--- config.mk ---
export PLATFORM = ihp-sg13g2
export DESIGN_NAME = mul8_seq_ctrl_flat
export DESIGN_NICKNAME = d
export VERILOG_FILES = /design/src/rtl/mul8_seq_ctrl_if.sv /design/src/rtl/mul8_seq_ctrl.sv /design/src/flat_wrapper.sv
export SDC_FILE = /design/constraint.sdc
export NUM_CORES = 1
export LEC_CHECK = 0
export ABC_AREA = 1
export BUFFER_PORTS_ARGS = -buffer_cell sg13g2_buf_2
export CAP_MARGIN = 20
export CORE_AREA = 20 20 159 162
export CTS_CLUSTER_SIZE = 4
export DETAILED_ROUTE_END_ITERATION = 8
export DIE_AREA = 0 0 179 182
export PLACE_DENSITY_LB_ADDON = 0.08
export SYNTH_ARGS = -nofsm -noshare
export SYNTH_HDL_FRONTEND = slang
export SYNTH_SLANG_ARGS = --single-unit
--- constraint.sdc ---
create_clock -name Clock -period 2.3 [get_ports Clock]
set_clock_uncertainty 0.05 [all_clocks]
set_input_delay 0.345 -clock Clock [delete_from_list [all_inputs] [get_ports Clock]]
set_output_delay 0.345 -clock Clock [all_outputs]
set_load 0.05 [all_outputs]
--- src/rtl/mul8_seq_ctrl_if.sv ---
// ---------------------------------------------------------------------------
// mul8_seq_ctrl_if
//   Bundles the control-side handshake (Start/A/B in, Busy/Done/P out) and the
//   shared 4x4 multiplier link (MA/MB out, MP in) of mul8_seq_ctrl.
//
//   Signals:
//     Start  1   operation request, sampled only while Busy is low
//     A, B   8   unsigned operands, sampled with an accepted Start
//     Busy   1   multiplication in progress
//     Done   1   one-cycle pulse, P carries a fresh product
//     P      16  product, held until the next completion
//     MA, MB 4   nibble operands presented to the shared multiplier
//     MP     8   product returned by the shared multiplier
//
//   Modports:
//     slave  - the sequencing controller itself
//     master - the surrounding logic (switch/control side plus the multiplier)
// ---------------------------------------------------------------------------
interface mul8_seq_ctrl_if;
  logic        Start;
  logic [7:0]  A;
  logic [7:0]  B;
  logic        Busy;
  logic        Done;
  logic [15:0] P;
  logic [3:0]  MA;
  logic [3:0]  MB;
  logic [7:0]  MP;

  modport slave (
    input  Start, A, B, MP,
    output Busy, Done, P, MA, MB
  );

  modport master (
    output Start, A, B, MP,
    input  Busy, Done, P, MA, MB
  );
endinterface

--- src/rtl/mul8_seq_ctrl.sv ---
// ---------------------------------------------------------------------------
// mul8_seq_ctrl
//   Computes an unsigned 8x8 -> 16-bit product by time-sharing an external
//   4x4 -> 8-bit multiplier over four nibble steps. Operands are latched on an
//   accepted Start, each nibble pair is driven to the shared multiplier for
//   MP_LATENCY+1 cycles, the returned partial products are shifted and summed,
//   and the result is presented on P together with a one-cycle Done pulse.
//
//   Parameters:
//     MP_LATENCY  cycles from an MA/MB change to a valid MP (legal 0..3)
//
//   Ports:
//     Clock   in   rising-edge clock
//     Resetn  in   asynchronous active-low reset
//     bus     slave view of mul8_seq_ctrl_if (Start/A/B/MP in,
//             Busy/Done/P/MA/MB out); all outputs are driven from flops
// ---------------------------------------------------------------------------
module mul8_seq_ctrl #(
  parameter int MP_LATENCY = 0
) (
  input  logic                  Clock,
  input  logic                  Resetn,
  mul8_seq_ctrl_if.slave        bus
);

  // Last value of the per-step wait counter; the step's partial product is
  // taken on this cycle.
  localparam logic [1:0] LAT_LAST = 2'(MP_LATENCY);

  typedef enum logic [1:0] {
    ST_IDLE = 2'b00,
    ST_STEP = 2'b01
  } state_t;

  state_t      state_q, state_d;
  logic [7:0]  ar_q, ar_d;
  logic [7:0]  br_q, br_d;
  logic [15:0] acc_q, acc_d;
  logic [1:0]  step_q, step_d;
  logic [1:0]  wait_q, wait_d;
  logic [15:0] p_q, p_d;
  logic        done_q, done_d;
  logic        busy_q, busy_d;
  logic [3:0]  ma_q, ma_d;
  logic [3:0]  mb_q, mb_d;
  logic [15:0] sum_s;

  // Nibble pair for a step: step bit 0 selects the A nibble, bit 1 the B
  // nibble, giving lo/lo, hi/lo, lo/hi, hi/hi.
  function automatic logic [7:0] sel_nibbles(
    input logic [7:0] ar,
    input logic [7:0] br,
    input logic [1:0] step
  );
    logic [3:0] ma;
    logic [3:0] mb;
    ma = step[0] ? ar[7:4] : ar[3:0];
    mb = step[1] ? br[7:4] : br[3:0];
    return {ma, mb};
  endfunction

  // Places an 8-bit partial product at its weight within the 16-bit sum.
  function automatic logic [15:0] align_pp(
    input logic [7:0] mp,
    input logic [1:0] step
  );
    logic [15:0] pp;
    case (step)
      2'd0:    pp = {8'h00, mp};
      2'd1:    pp = {4'h0, mp, 4'h0};
      2'd2:    pp = {4'h0, mp, 4'h0};
      2'd3:    pp = {mp, 8'h00};
      default: pp = 16'h0000;
    endcase
    return pp;
  endfunction

  // Next-state, datapath and output decode for the sequencing FSM.
  always_comb begin
    state_d = state_q;
    ar_d    = ar_q;
    br_d    = br_q;
    acc_d   = acc_q;
    step_d  = step_q;
    wait_d  = wait_q;
    p_d     = p_q;
    done_d  = 1'b0;
    ma_d    = ma_q;
    mb_d    = mb_q;
    // No carry-out: the largest possible product (16'hFE01) fits in 16 bits.
    sum_s   = acc_q + align_pp(bus.MP, step_q);

    case (state_q)
      ST_IDLE: begin
        if (bus.Start) begin
          ar_d         = bus.A;
          br_d         = bus.B;
          acc_d        = 16'h0000;
          step_d       = 2'd0;
          wait_d       = 2'd0;
          // Step 0 nibbles are registered now so they are already on MA/MB
          // in the first busy cycle.
          {ma_d, mb_d} = sel_nibbles(bus.A, bus.B, 2'd0);
          state_d      = ST_STEP;
        end else begin
          ma_d    = 4'h0;
          mb_d    = 4'h0;
          state_d = ST_IDLE;
        end
      end

      ST_STEP: begin
        if (wait_q == LAT_LAST) begin
          acc_d  = sum_s;
          wait_d = 2'd0;
          if (step_q == 2'd3) begin
            p_d     = sum_s;
            done_d  = 1'b1;
            step_d  = 2'd0;
            ma_d    = 4'h0;
            mb_d    = 4'h0;
            state_d = ST_IDLE;
          end else begin
            step_d       = step_q + 2'd1;
            {ma_d, mb_d} = sel_nibbles(ar_q, br_q, step_q + 2'd1);
            state_d      = ST_STEP;
          end
        end else begin
          // MA/MB hold while the multiplier settles.
          wait_d = wait_q + 2'd1;
        end
      end

      default: begin
        // Unreachable encodings fall back to a clean idle controller.
        state_d = ST_IDLE;
        ar_d    = 8'h00;
        br_d    = 8'h00;
        acc_d   = 16'h0000;
        step_d  = 2'd0;
        wait_d  = 2'd0;
        done_d  = 1'b0;
        ma_d    = 4'h0;
        mb_d    = 4'h0;
      end
    endcase

    busy_d = (state_d == ST_STEP);
  end

  // State, datapath and output registers with asynchronous clear.
  always_ff @(posedge Clock or negedge Resetn) begin
    if (!Resetn) begin
      state_q <= ST_IDLE;
      ar_q    <= 8'h00;
      br_q    <= 8'h00;
      acc_q   <= 16'h0000;
      step_q  <= 2'd0;
      wait_q  <= 2'd0;
      p_q     <= 16'h0000;
      done_q  <= 1'b0;
      busy_q  <= 1'b0;
      ma_q    <= 4'h0;
      mb_q    <= 4'h0;
    end else begin
      state_q <= state_d;
      ar_q    <= ar_d;
      br_q    <= br_d;
      acc_q   <= acc_d;
      step_q  <= step_d;
      wait_q  <= wait_d;
      p_q     <= p_d;
      done_q  <= done_d;
      busy_q  <= busy_d;
      ma_q    <= ma_d;
      mb_q    <= mb_d;
    end
  end

  assign bus.Busy = busy_q;
  assign bus.Done = done_q;
  assign bus.P    = p_q;
  assign bus.MA   = ma_q;
  assign bus.MB   = mb_q;

endmodule
--- src/flat_wrapper.sv ---
// flat-port wrapper written by rule: the top's interface ports become plain ports
module mul8_seq_ctrl_flat 
#(
  parameter int MP_LATENCY = 0
)
  (Clock, Resetn, bus_Start, bus_A, bus_B, bus_MP, bus_Busy, bus_Done, bus_P, bus_MA, bus_MB);
  mul8_seq_ctrl_if bus_i ();
  input  logic Clock;
  input  logic Resetn;
  input wire logic [$bits(bus_i.Start)-1:0] bus_Start;
  input wire logic [$bits(bus_i.A)-1:0] bus_A;
  input wire logic [$bits(bus_i.B)-1:0] bus_B;
  input wire logic [$bits(bus_i.MP)-1:0] bus_MP;
  output wire logic [$bits(bus_i.Busy)-1:0] bus_Busy;
  output wire logic [$bits(bus_i.Done)-1:0] bus_Done;
  output wire logic [$bits(bus_i.P)-1:0] bus_P;
  output wire logic [$bits(bus_i.MA)-1:0] bus_MA;
  output wire logic [$bits(bus_i.MB)-1:0] bus_MB;
  assign bus_i.Start = bus_Start;
  assign bus_i.A = bus_A;
  assign bus_i.B = bus_B;
  assign bus_i.MP = bus_MP;
  assign bus_Busy = bus_i.Busy;
  assign bus_Done = bus_i.Done;
  assign bus_P = bus_i.P;
  assign bus_MA = bus_i.MA;
  assign bus_MB = bus_i.MB;
  mul8_seq_ctrl #(.MP_LATENCY(MP_LATENCY)) u_core (.Clock(Clock), .Resetn(Resetn), .bus(bus_i));
endmodule
Word level (Yosys, flattened, before mapping). Index checks and enable logic that the tools add are counted.

Register bits: 64. Input bits: 27. Output and inout port bits: 26. Logic and storage cells: 60.

Add/subtract/negate cells: 3. Equality and inequality tests: 7. Multiplexer cells: 31. Bitwise gates (word level): 1. Reduce and logical (&&, ||, !) cells: 7.

Operators with widths (count): one-hot mux 16 bit (3 select lines) (1); two-way mux 16 bit (2); two-way mux 4 bit (8); one-hot mux 16 bit (2 select lines) (1); one-hot mux 8 bit (2 select lines) (2); adder 16 bit (1); two-way mux 8 bit (2); one-hot mux 4 bit (2 select lines) (2); one-hot mux 2 bit (2 select lines) (3); two-way mux 2 bit (5); equality test 2 x 1 -> 1 bit, second input constant (3); logical NOT 2 bit (3); two-way mux 1 bit (5); adder 2 x 1 -> 2 bit, second input constant (2); equality test 2 bit, second input constant (2); AND reduction 2 bit (2); AND reduction 3 bit (1); inequality test 2 x 1 -> 1 bit, second input constant (1); inequality test 2 bit, second input constant (1); OR reduction 2 bit (1); inverter 1 bit (1).

Longest topological paths before layout. Gate-level depths: netlist of run 1.

Depth after elaboration: 6. Gate-level depth with buffers: 29.

Least setup slack after synthesis of run 1. No wires, ideal clock.

Path type: register -> register. Start point: register u_core.step_q[0]. End point: register u_core.acc_q[15]. Arrival: 1.772 ns. Slack: 0.361 ns. Stages on the path, launching flop included: 29. Buffers on the path: 1. Clock period less this slack: 1.939 ns. Path through: dfrbpq_1 -> buf_8 -> nor2_2 -> nand3_1 -> o21ai_1 -> nand2_1 -> nand2_2 -> nand2_2 -> nand2_2 -> nand2_2 -> nand2_2 -> nand2_2 -> nand2_2 -> nand2_2 -> nand2_2 -> nand2_2 -> nand2_2 -> nand2_2 -> nand3_1 -> nand3_1 -> nand2_2 -> nand2_2 -> nand2_2 -> nand2_2 -> nand2_2 -> nand2_1 -> nand2_2 -> nand3_1 -> nand2_1.

Longest elaborated chain between the ends: 6.

Ends and longest elaborated chain: start, declared (line mul8_seq_ctrl.sv:39) `logic [1:0] step_q, step_d;`; start signal, assigned (line mul8_seq_ctrl.sv:170) `step_q <= step_d;`; equality test 2 x 1 -> 1 bit or equality test 2 bit (tied branches) (line mul8_seq_ctrl.sv:68) `case (step)`; OR reduction 2 bit (no line); one-hot mux 16 bit (3 select lines) (*) (line mul8_seq_ctrl.sv:68); adder 16 bit (*) (line mul8_seq_ctrl.sv:91) `sum_s = acc_q + align_pp(bus.MP, step_q);`; two-way mux 16 bit (*) (line mul8_seq_ctrl.sv:113) `if (wait_q == LAT_LAST) begin`; one-hot mux 16 bit (2 select lines) (*) (line mul8_seq_ctrl.sv:93) `case (state_q)`; end signal, assigned (line mul8_seq_ctrl.sv:157) `acc_q <= 16'h0000;`; end signal, assigned (line mul8_seq_ctrl.sv:169) `acc_q <= acc_d;`; end, declared (line mul8_seq_ctrl.sv:38) `logic [15:0] acc_q, acc_d;`.

Every way passes the cells marked *; elsewhere a longest branch is shown, timed or not. The select of a mux whose other input is x is not followed. A chain may end at the register's enable or synchronous reset.

Worst setup path after layout of run 1.
Start point: register u_core.step_q[1]. End point: register u_core.acc_q[14].

The elaborated chain is that of the path after synthesis.

==> out/metrics.cfg, run 1 <==
[run_status]
status=finished with violations
violations=fanout limit

[floorplan]
row_count=36
start_util=0.299
pin_count=53
taps=0
die_x_um=179
die_area_um2=32600
die_y_um=182
coreArea_um2=18900

[cts]
numCtsBuffers=17
cts_root_buf=buf_8
cts_tree=built
cts_buffer_depth=2
clk_latency_ps=290
clock-sinks=62
cts.htree.levels=4
path_clk_slew_ps=30
hold_buffers=0

[yosys]
avgSynthCellArea_um2=17.0
synth_fp_nets=359
ys_warn_count=1
yosys.area.top_type_share=0.537
synth-seq-area-share=0.537
synth.most_common_cell=dfrbpq_1
synth_ff_type=dfrbpq_1
syn-instance-count=332
synth_commonest_cells=dfrbpq_1 (62), nand2_1 (42), inv_1 (39), o21ai_1 (30), nor2_1 (21)
ys_types=26
syn_area_um2=5650
synthTopCellsByArea=dfrbpq_1 (54%), mux2_1 (6.1%), nand2_1 (5.4%)
yosys.area.top_type=dfrbpq_1
synth-seq-cells=62

[final_layout]
final_area_um2=7060
drive_above_1_share=0.228
nets=457
utilization=0.374
syn2layout_area_growth_pct=24.9
n_antenna_cell=0

[power_and_ir_drop]
p_per_area_nw_per_um2=813
ir_drop_v=0.00847
p_leak_nw=785

[drt]
vias_per_cell=5.75
drc_errors=0
finalWirelength_um=11200
dr_wl_metal3_um=5440
drtIter0Drc=76
wl_metal2_um=5690
vias=2473
antenna_left=0
metal4RoutedLength_um=24
dr.pass1.iters=4
wl_per_cell_um=25.9

[worst_setup_path]
path_class=reg -> reg
cp.required_ps=2420
startpoint_type=flip-flop
worstReg2RegEnd=u_core.acc_q[14]
rr_worst_depth=24
cp-end-kind=flip-flop
path_max_fanout=7
arrival_ps=2200
r2r-start=u_core.step_q[1]
rrSetupSlack_ps=220

[worst_hold_path]
min_to=u_core.br_q[2]
hold_class=in -> reg
whs_path_depth=3
min_from=bus_B[2]

[flow_run]
cap_violations=0

[global_route]
grt_usage=0.0489
grt_max_degree=17
antenna_found_initial=0
grt_overflow_total=0
grt_pass1_vias=2647
grt_pass1_wl_um=17500

[timing]
worstMarginPinSlew_ps=400
rsz0062_at_grt=true
maxSlewHeadroom=0.840
slew_viol_final=0
finalCritPeriodShare=0.905
drv_fanout=1
setup_ws_ps=218
layout_min_cycle_time_ps=2080
setup_violations=0
timing.fmax_mhz=480
finalHoldViolCount=0

[place]
gp_congestion=0.495
pre_cts_ws_ps=109
dp.final_hpwl_um=8520
io_buffer_count=52
dpl-instance-area_um2=6200

[timing repair]
action,in CTS,in global routing
setup endpoints to repair,0,8
gates resized for setup,0,3
setup buffers,0,13
[flip-flops by register name, summed over array words and instances, names as in the netlist]
register,flops
u_core.bus.MB,4
u_core.br_q,8
u_core.wait_q,2
u_core.bus.MA,4
u_core.bus.Done,1
u_core.bus.P,16
u_core.acc_q,16
u_core.state_q,1
u_core.ar_q,8
u_core.step_q,2
[area by class of cell]
class,instances,area [µm²]
clock buffers,17,749
repair buffers,89,746
clock inverters,2,10.9
fillers,1200,11800
inverters,40,220
flip-flops and latches,62,3040
multi-input cells,220,2290
[worst max-delay path: stages, from the launching register on]
cell and delay (ps):
dfrbpq_2 200, nor2_2 120, nand3_1 150, nor2b_1 130, nand2_1 60, nand2_2 60, nand2_2 40, nand2_2 60
nand2_2 40, nand2_2 60, nand2_2 40, nand2_2 50, nand2_2 40, nand2_2 60, nand2_2 40, nand2_2 60
nand2_2 40, nand3_1 90, nand3_1 60, nand2_2 70, nand2_2 40, nand2_2 70, a21oi_2 90, xnor2_1 150
o21ai_1 100
[how the worst max path moves through the flow]
stage | from | endpoint | cells past startpoint
2_1_floorplan | u_core.step_q[0] | u_core.acc_q[15] | 28
3_5_place_dp | u_core.step_q[0] | u_core.acc_q[14] | 21
5_1_grt | u_core.step_q[1] | u_core.acc_q[14] | 24
4_1_cts | u_core.step_q[0] | u_core.acc_q[14] | 21
3_3_place_gp | u_core.step_q[0] | u_core.acc_q[14] | 21
6_report | u_core.step_q[1] | u_core.acc_q[14] | 24
[per-stage QoR]
step	hold slack [ps]	setup TNS (ps)	power (mW)	std cells
floorplan	218	0	3.78	332
global placement	232	0	4.28	398
detailed placement	237	0	4.29	398
CTS	176	0	5.75	417
global route	176	-21.7	6.09	430
finish	191	0	5.74	430
[cell families (layout without fill, tap and decap cells)]
family	Yosys count	in the layout	synth area share
and+or+nand+nor	110	110	0.165
AOI/OAI and AO/OA	70	70	0.125
DFF	62	62	0.537
buffers and inverters	50	148	0.0575
xor gates and xnor gates	21	21	0.0539
muxes	19	19	0.0610
[power by group]
group	switching [mW]	total (mW)	internal, mW
clock	0.397	1.44	1.04
combinational	1.24	1.98	0.741
sequential	0.165	2.32	2.15
[cell usage in the layout (no fill, tap or decap), drive strengths merged, types with 11 or more instances in the layout]
master	synthesis	routed
buf	10	106
dfrbpq	62	62
nand2	60	60
inv	40	42
o21ai	30	30
nor2	22	22
mux2	19	19
a21oi	17	17
a22oi	15	15
xnor2	11	11
[routing by layer]
layer   part of all wire  vias up  GRT usage
Metal1                 -     1352          -
Metal2              0.51     1113      0.108
Metal3              0.49        8     0.0889
Metal4            0.0022        0          0
Metal5                 0        -          0
Note: power is estimated with default switching activity, not from simulation.
==> run 2: changes to the inputs <==
clock period = 2.41 ns   (was 2.3 ns; I/O delays follow)
==> out/metrics.cfg, run 2 (synthesis gave the netlist of run 1 again) <==
[run_status]
status=finished with violations
violations=fanout limit

[timing]
setup_violations=0  ; unchanged
slew_viol_final=0  ; unchanged
holdWs_ps=204  ; +13.4 ps
timing.fmax_mhz=467  ; -2.7%
drv_fanout=1  ; unchanged
maxSlewHeadroom=0.830  ; -0.00999
worstMarginPinSlew_ps=425  ; +25.0 ps
finalCritPeriodShare=0.888  ; -0.0171
finalHoldViolCount=0  ; unchanged
layout_min_cycle_time_ps=2140  ; +58.3 ps

[place]
dpl-instance-area_um2=6200  ; about the same
io_buffer_count=52  ; unchanged
dp.final_hpwl_um=8340  ; -2.1%
gp_congestion=0.499  ; +0.75%

[worst_setup_path]
startpoint_type=flip-flop
r2r-start=u_core.step_q[1]
slowest_delay_ps=200  ; about the same
path_class=reg -> reg
critPathCapture=u_core.acc_q[12]
cp-startpoint=u_core.step_q[1]
cp-end-kind=flip-flop
cp_slowest_cell=dfrbpq_2
arrival_ps=2240  ; +40 ps
worstReg2RegEnd=u_core.acc_q[12]
rr_worst_depth=24  ; unchanged
rrSetupSlack_ps=270  ; +50 ps
cp.required_ps=2510  ; +90 ps
path_max_fanout=6  ; -1
crit_top_cell=nand2_2
cp_num_cells=24  ; unchanged
crit_chain=nor2_2 -> buf_2 -> nand3_1 -> nor2b_2 -> nand2_1 -> nand2_2 -> nand2_2 -> nand2_2 -> nand2_2 -> nand2_2 -> nand2_2 -> nand2_2 -> nand2_2 -> nand2_2 -> nand2_2 -> nand2_2 -> nand2_2 -> nand3_1 -> nand3_1 -> nand2_2 -> o21ai_1 -> xor2_1 -> nand2_1 -> o21ai_1
cp_top_family=simple AND/OR/NAND/NOR gates
worst-path-buf-inv=1  ; +1

[floorplan]
die_x_um=179  ; unchanged
die_area_um2=32600  ; unchanged
die_y_um=182  ; unchanged
pin_count=53  ; unchanged
taps=0  ; unchanged
coreArea_um2=18900  ; unchanged
start_util=0.299  ; unchanged
row_count=36  ; unchanged

[global_route]
grt_max_degree=17  ; unchanged
grt.metal2_usage=0.102  ; -0.00654
grt_pass1_vias=2671  ; +0.91%
antenna_found_initial=0  ; unchanged
grt_pass1_wl_um=17100  ; -2.3%
grt_usage=0.0473  ; -0.00158
gr-max-usage-layer=Metal2
grtUsagemetal4=0  ; unchanged
grt_overflow_total=0  ; unchanged
metal3_usage=0.0884  ; -0.000434

[final_layout]
final_area_um2=7070  ; +0.13%
multiInputGateArea_um2=2290  ; unchanged
register_area_um2=3040  ; unchanged
drive_above_1_share=0.231  ; +0.00286
syn2layout_area_growth_pct=25.1
layout_commonest_cell=dfrbpq_1
fill_cells=1203  ; +0.25%
mostFrequentLayoutCells=dfrbpq_1 (60), buf_2 (55), nand2_1 (42)
n_antenna_cell=0  ; unchanged
nets=456  ; -0.22%

[drt]
drc_errors=0  ; unchanged
vias_per_cell=5.72  ; -0.50%
wl_per_cell_um=25.5  ; -1.6%
vias=2455  ; -0.73%
dr.pass1.iters=4  ; unchanged
antenna_left=0  ; unchanged
finalWirelength_um=11000  ; -1.8%
drtIter0Drc=87  ; +14%

[power_and_ir_drop]
p_leak_nw=783  ; -0.23%
p_total_mw=5.47  ; -4.6%
p_per_area_nw_per_um2=774  ; -4.8%
ir_drop_v=0.00608  ; -28%

[cts]
cts_buffer_depth=2  ; unchanged
cts.htree.levels=4  ; unchanged
cts_tree=built
cts_root_buf=buf_8
numCtsBuffers=17  ; unchanged
clk_latency_ps=300  ; about the same
clock-sinks=62  ; unchanged
path_clk_slew_ps=30  ; about the same

[flow_run]
cap_violations=0  ; unchanged

[worst_hold_path]
hold_class=in -> reg
whs_path_depth=3  ; unchanged
min_from=bus_B[2]

[run 2: power by group]
part	internal, mW	switching (mW)
combinational	0.710	1.17
clock	0.993	0.379
sequential	2.05	0.159
total	3.76	1.71
[run 2: what timing repair did]
item,in CTS,in global routing
hold buffers,0,0
setup endpoints to repair,0,9
setup buffers,0,12
gates resized for setup,0,6
[run 2: final cells by class]
| type | instances | area share |
|---|---|---|
| Clock inverter | 2 | 0.00154 |
| Sequential cell | 62 | 0.430 |
| Clock buffer | 17 | 0.106 |
| Inverter | 40 | 0.0311 |
| Multi-Input combinational cell | 220 | 0.324 |
| Timing Repair Buffer | 88 | 0.107 |
[run 2: metrics by stage]
stage	std cells	worst slack, ps	setup TNS, ps	util
6_report	429	270	0	0.374
5_1_grt	429	-1.69	-1.69	0.374
4_1_cts	417	162	0	0.369
3_5_place_dp	398	164	0	0.328
3_3_place_gp	398	223	0	0.328
2_1_floorplan	332	461	0	-
[run 2: worst min path at each step]
| stage | endpoint | slack, ps |
|---|---|---|
| floorplan | u_core.acc_q[14] | 220 |
| global placement | u_core.acc_q[14] | 230 |
| detailed placement | u_core.acc_q[14] | 230 |
| CTS | u_core.br_q[1] | 190 |
| global route | u_core.br_q[4] | 170 |
| finish | u_core.br_q[2] | 200 |
[run 2: worst min-delay path: cells and delay by family]
kind / cells / cell delay [ps]
buf+inv: 1 / 60
simple gates: 1 / 50
compound gates: 1 / 40
[run 2: layer usage]
metal | vias up | wire [µm] | share of wire
Metal3 | 11 | 5490 | 0.50
Metal1 | 1348 | - | -
Metal2 | 1096 | 5370 | 0.49
Metal4 | 0 | 92 | 0.0084
Metal5 | - | 0 | 0
==> run 3: changes to the inputs <==
BUFFER_PORTS_ARGS = not set   (was -buffer_cell sg13g2_buf_2)
DONT_BUFFER_PORTS = 1   (was not set)
==> out/metrics.cfg, run 3 (synthesis gave the netlist of run 1 again) <==
[run_status]
status=finished with violations
violations=fanout limit

[global_route]
grt.metal2_usage=0.0989  ; -0.00286
grtUsagemetal4=0  ; unchanged
metal3_usage=0.0892  ; +0.000759
grt_pass1_vias=2392  ; -10%
gr-max-usage-layer=Metal2
grt_usage=0.0469  ; -0.000424
grt_overflow_total=0  ; unchanged
grt_max_degree=63  ; +46
grt_pass1_wl_um=16600  ; -2.9%
antenna_found_initial=0  ; unchanged

[timing]
slew_viol_final=0  ; unchanged
timing.fmax_mhz=473  ; +1.2%
worstMarginPinSlew_ps=400  ; -25.6 ps
finalCritPeriodShare=0.877  ; -0.0109
setup_ws_ps=296  ; +26.3 ps
rsz0062_at_grt=false
layout_min_cycle_time_ps=2110  ; -26.3 ps
maxSlewHeadroom=0.841  ; +0.0102
setup_violations=0  ; unchanged
drv_fanout=1  ; unchanged
fin_tns_setup_ps=0  ; unchanged
finalHoldViolCount=0  ; unchanged

[power_and_ir_drop]
ir_drop_v=0.0188  ; +210%
seqPwrFrac=0.482  ; +0.078
p_leak_nw=816  ; +4.3%
intPower_mw=3.61  ; -3.8%
clkPwrFrac=0.260  ; +0.009
p_comb_frac=0.258  ; -0.087
p_sw_frac=0.314  ; +0.000751
p_per_area_nw_per_um2=821  ; +6.0%
switching_power_mw=1.65  ; -3.5%

[worst_setup_path]
startpoint_type=flip-flop
r2r-start=u_core.step_q[0]
crit_top_cell=nand2_2
cp.required_ps=2520  ; about the same
cp-startpoint=u_core.step_q[0]
cp_slowest_cell=dfrbpq_2
path_max_fanout=8  ; +2
arrival_ps=2220  ; -20 ps
cp-end-kind=flip-flop
rr_worst_depth=25  ; +4.2%
slowest_delay_ps=220  ; +20 ps
path_class=reg -> reg

[floorplan]
pin_count=53  ; unchanged
coreArea_um2=18900  ; unchanged
die_x_um=179  ; unchanged
start_util=0.299  ; unchanged
taps=0  ; unchanged
die_y_um=182  ; unchanged
row_count=36  ; unchanged
die_area_um2=32600  ; unchanged

[final_layout]
n_antenna_cell=0  ; unchanged
mostFrequentLayoutCells=dfrbpq_1 (60), nand2_1 (42), inv_1 (41)
syn2layout_area_growth_pct=13.6
final_area_um2=6420  ; -9.2%
nets=383  ; -16%
layout_commonest_cell=dfrbpq_1
drive_above_1_share=0.121  ; -0.110

[place]
dpl-instance-area_um2=5640  ; -9.0%
pre_cts_ws_ps=176  ; +12.1 ps
gp_congestion=0.499  ; about the same
io_buffer_count=0  ; -100%
dp.final_hpwl_um=7770  ; -6.8%

[cts]
cts_tree=built
path_clk_slew_ps=30  ; about the same
numCtsBuffers=17  ; unchanged
clock-sinks=62  ; unchanged
cts_buffer_depth=2  ; unchanged
cts_root_buf=buf_8
cts.htree.levels=4  ; unchanged
clk_latency_ps=290  ; about the same

[drt]
wl_per_cell_um=30.0  ; +18%
drtIter0Drc=72  ; -17%
antenna_left=0  ; unchanged
vias_per_cell=6.15  ; +7.5%
drc_errors=0  ; unchanged
vias=2190  ; -11%
dr.pass1.iters=4  ; unchanged
finalWirelength_um=10700  ; -2.4%

[flow_run]
cap_violations=0  ; unchanged

[worst_hold_path]
hold_class=in -> async

==> run 3: cell type report <==
type	count	area, µm²
fillers	1220	12500
flip-flops and latches	62	3040
multi-input cells	220	2290
clock buffers	17	749
inverters	40	220
repair buffers	15	111
clock inverters	2	10.9
==> run 3: routing by layer <==
layer | wire (µm) | share of wire
Metal5 | 0 | 0
Metal2 | 5250 | 0.49
Metal4 | 13 | 0.0012
Metal3 | 5430 | 0.51
==> run 3: worst paths after layout <==
path                                         end  slack, ps
worst max register to register  u_core.acc_q[14]        300
min in group Clock                u_core.br_q[1]        150
max in group asynchronous        u_core.acc_q[5]       2140
worst min-delay path              u_core.ar_q[5]        120
worst max-delay path            u_core.acc_q[14]        300
worst min register to register  u_core.acc_q[14]        240
==> run 3: critical path: cells and delay by family (launching register included) <==
kind,cells,cell delay (ps)
AO/OA/AOI/OAI,2,180
XOR/XNOR,1,110
buffers and inverters,1,120
flip-flops,1,220
AND/OR/NAND/NOR,21,1310
==> run 3: timing repair <==
action / 4_1_cts / 5_1_grt
gates resized for setup: 0 / 2
setup buffers: 0 / 2
hold endpoints to repair: 0 / 0
hold buffers: 0 / 0
endpoints found under the setup margin: 0 / 5
==> run 3: power groups by stage <==
stage | Sequential (mW) | Combinational, mW | Clock [mW]
2_1_floorplan | 2.48 | 1.13 | 0
3_3_place_gp | 2.56 | 1.37 | 0
3_5_place_dp | 2.56 | 1.36 | 0
4_1_cts | 2.56 | 1.37 | 1.41
5_1_grt | 2.60 | 1.54 | 1.45
6_report | 2.54 | 1.36 | 1.37
==> run 3: stage by stage <==
| stage | power, mW | utilization | hold slack, ps | cells |
|---|---|---|---|---|
| 2_1_floorplan | 3.61 | - | 218 | 332 |
| 3_3_place_gp | 3.93 | 0.299 | 236 | 335 |
| 3_5_place_dp | 3.93 | 0.299 | 238 | 335 |
| 4_1_cts | 5.34 | 0.339 | 127 | 354 |
| 5_1_grt | 5.59 | 0.340 | 121 | 356 |
| 6_report | 5.27 | 0.340 | 123 | 356 |
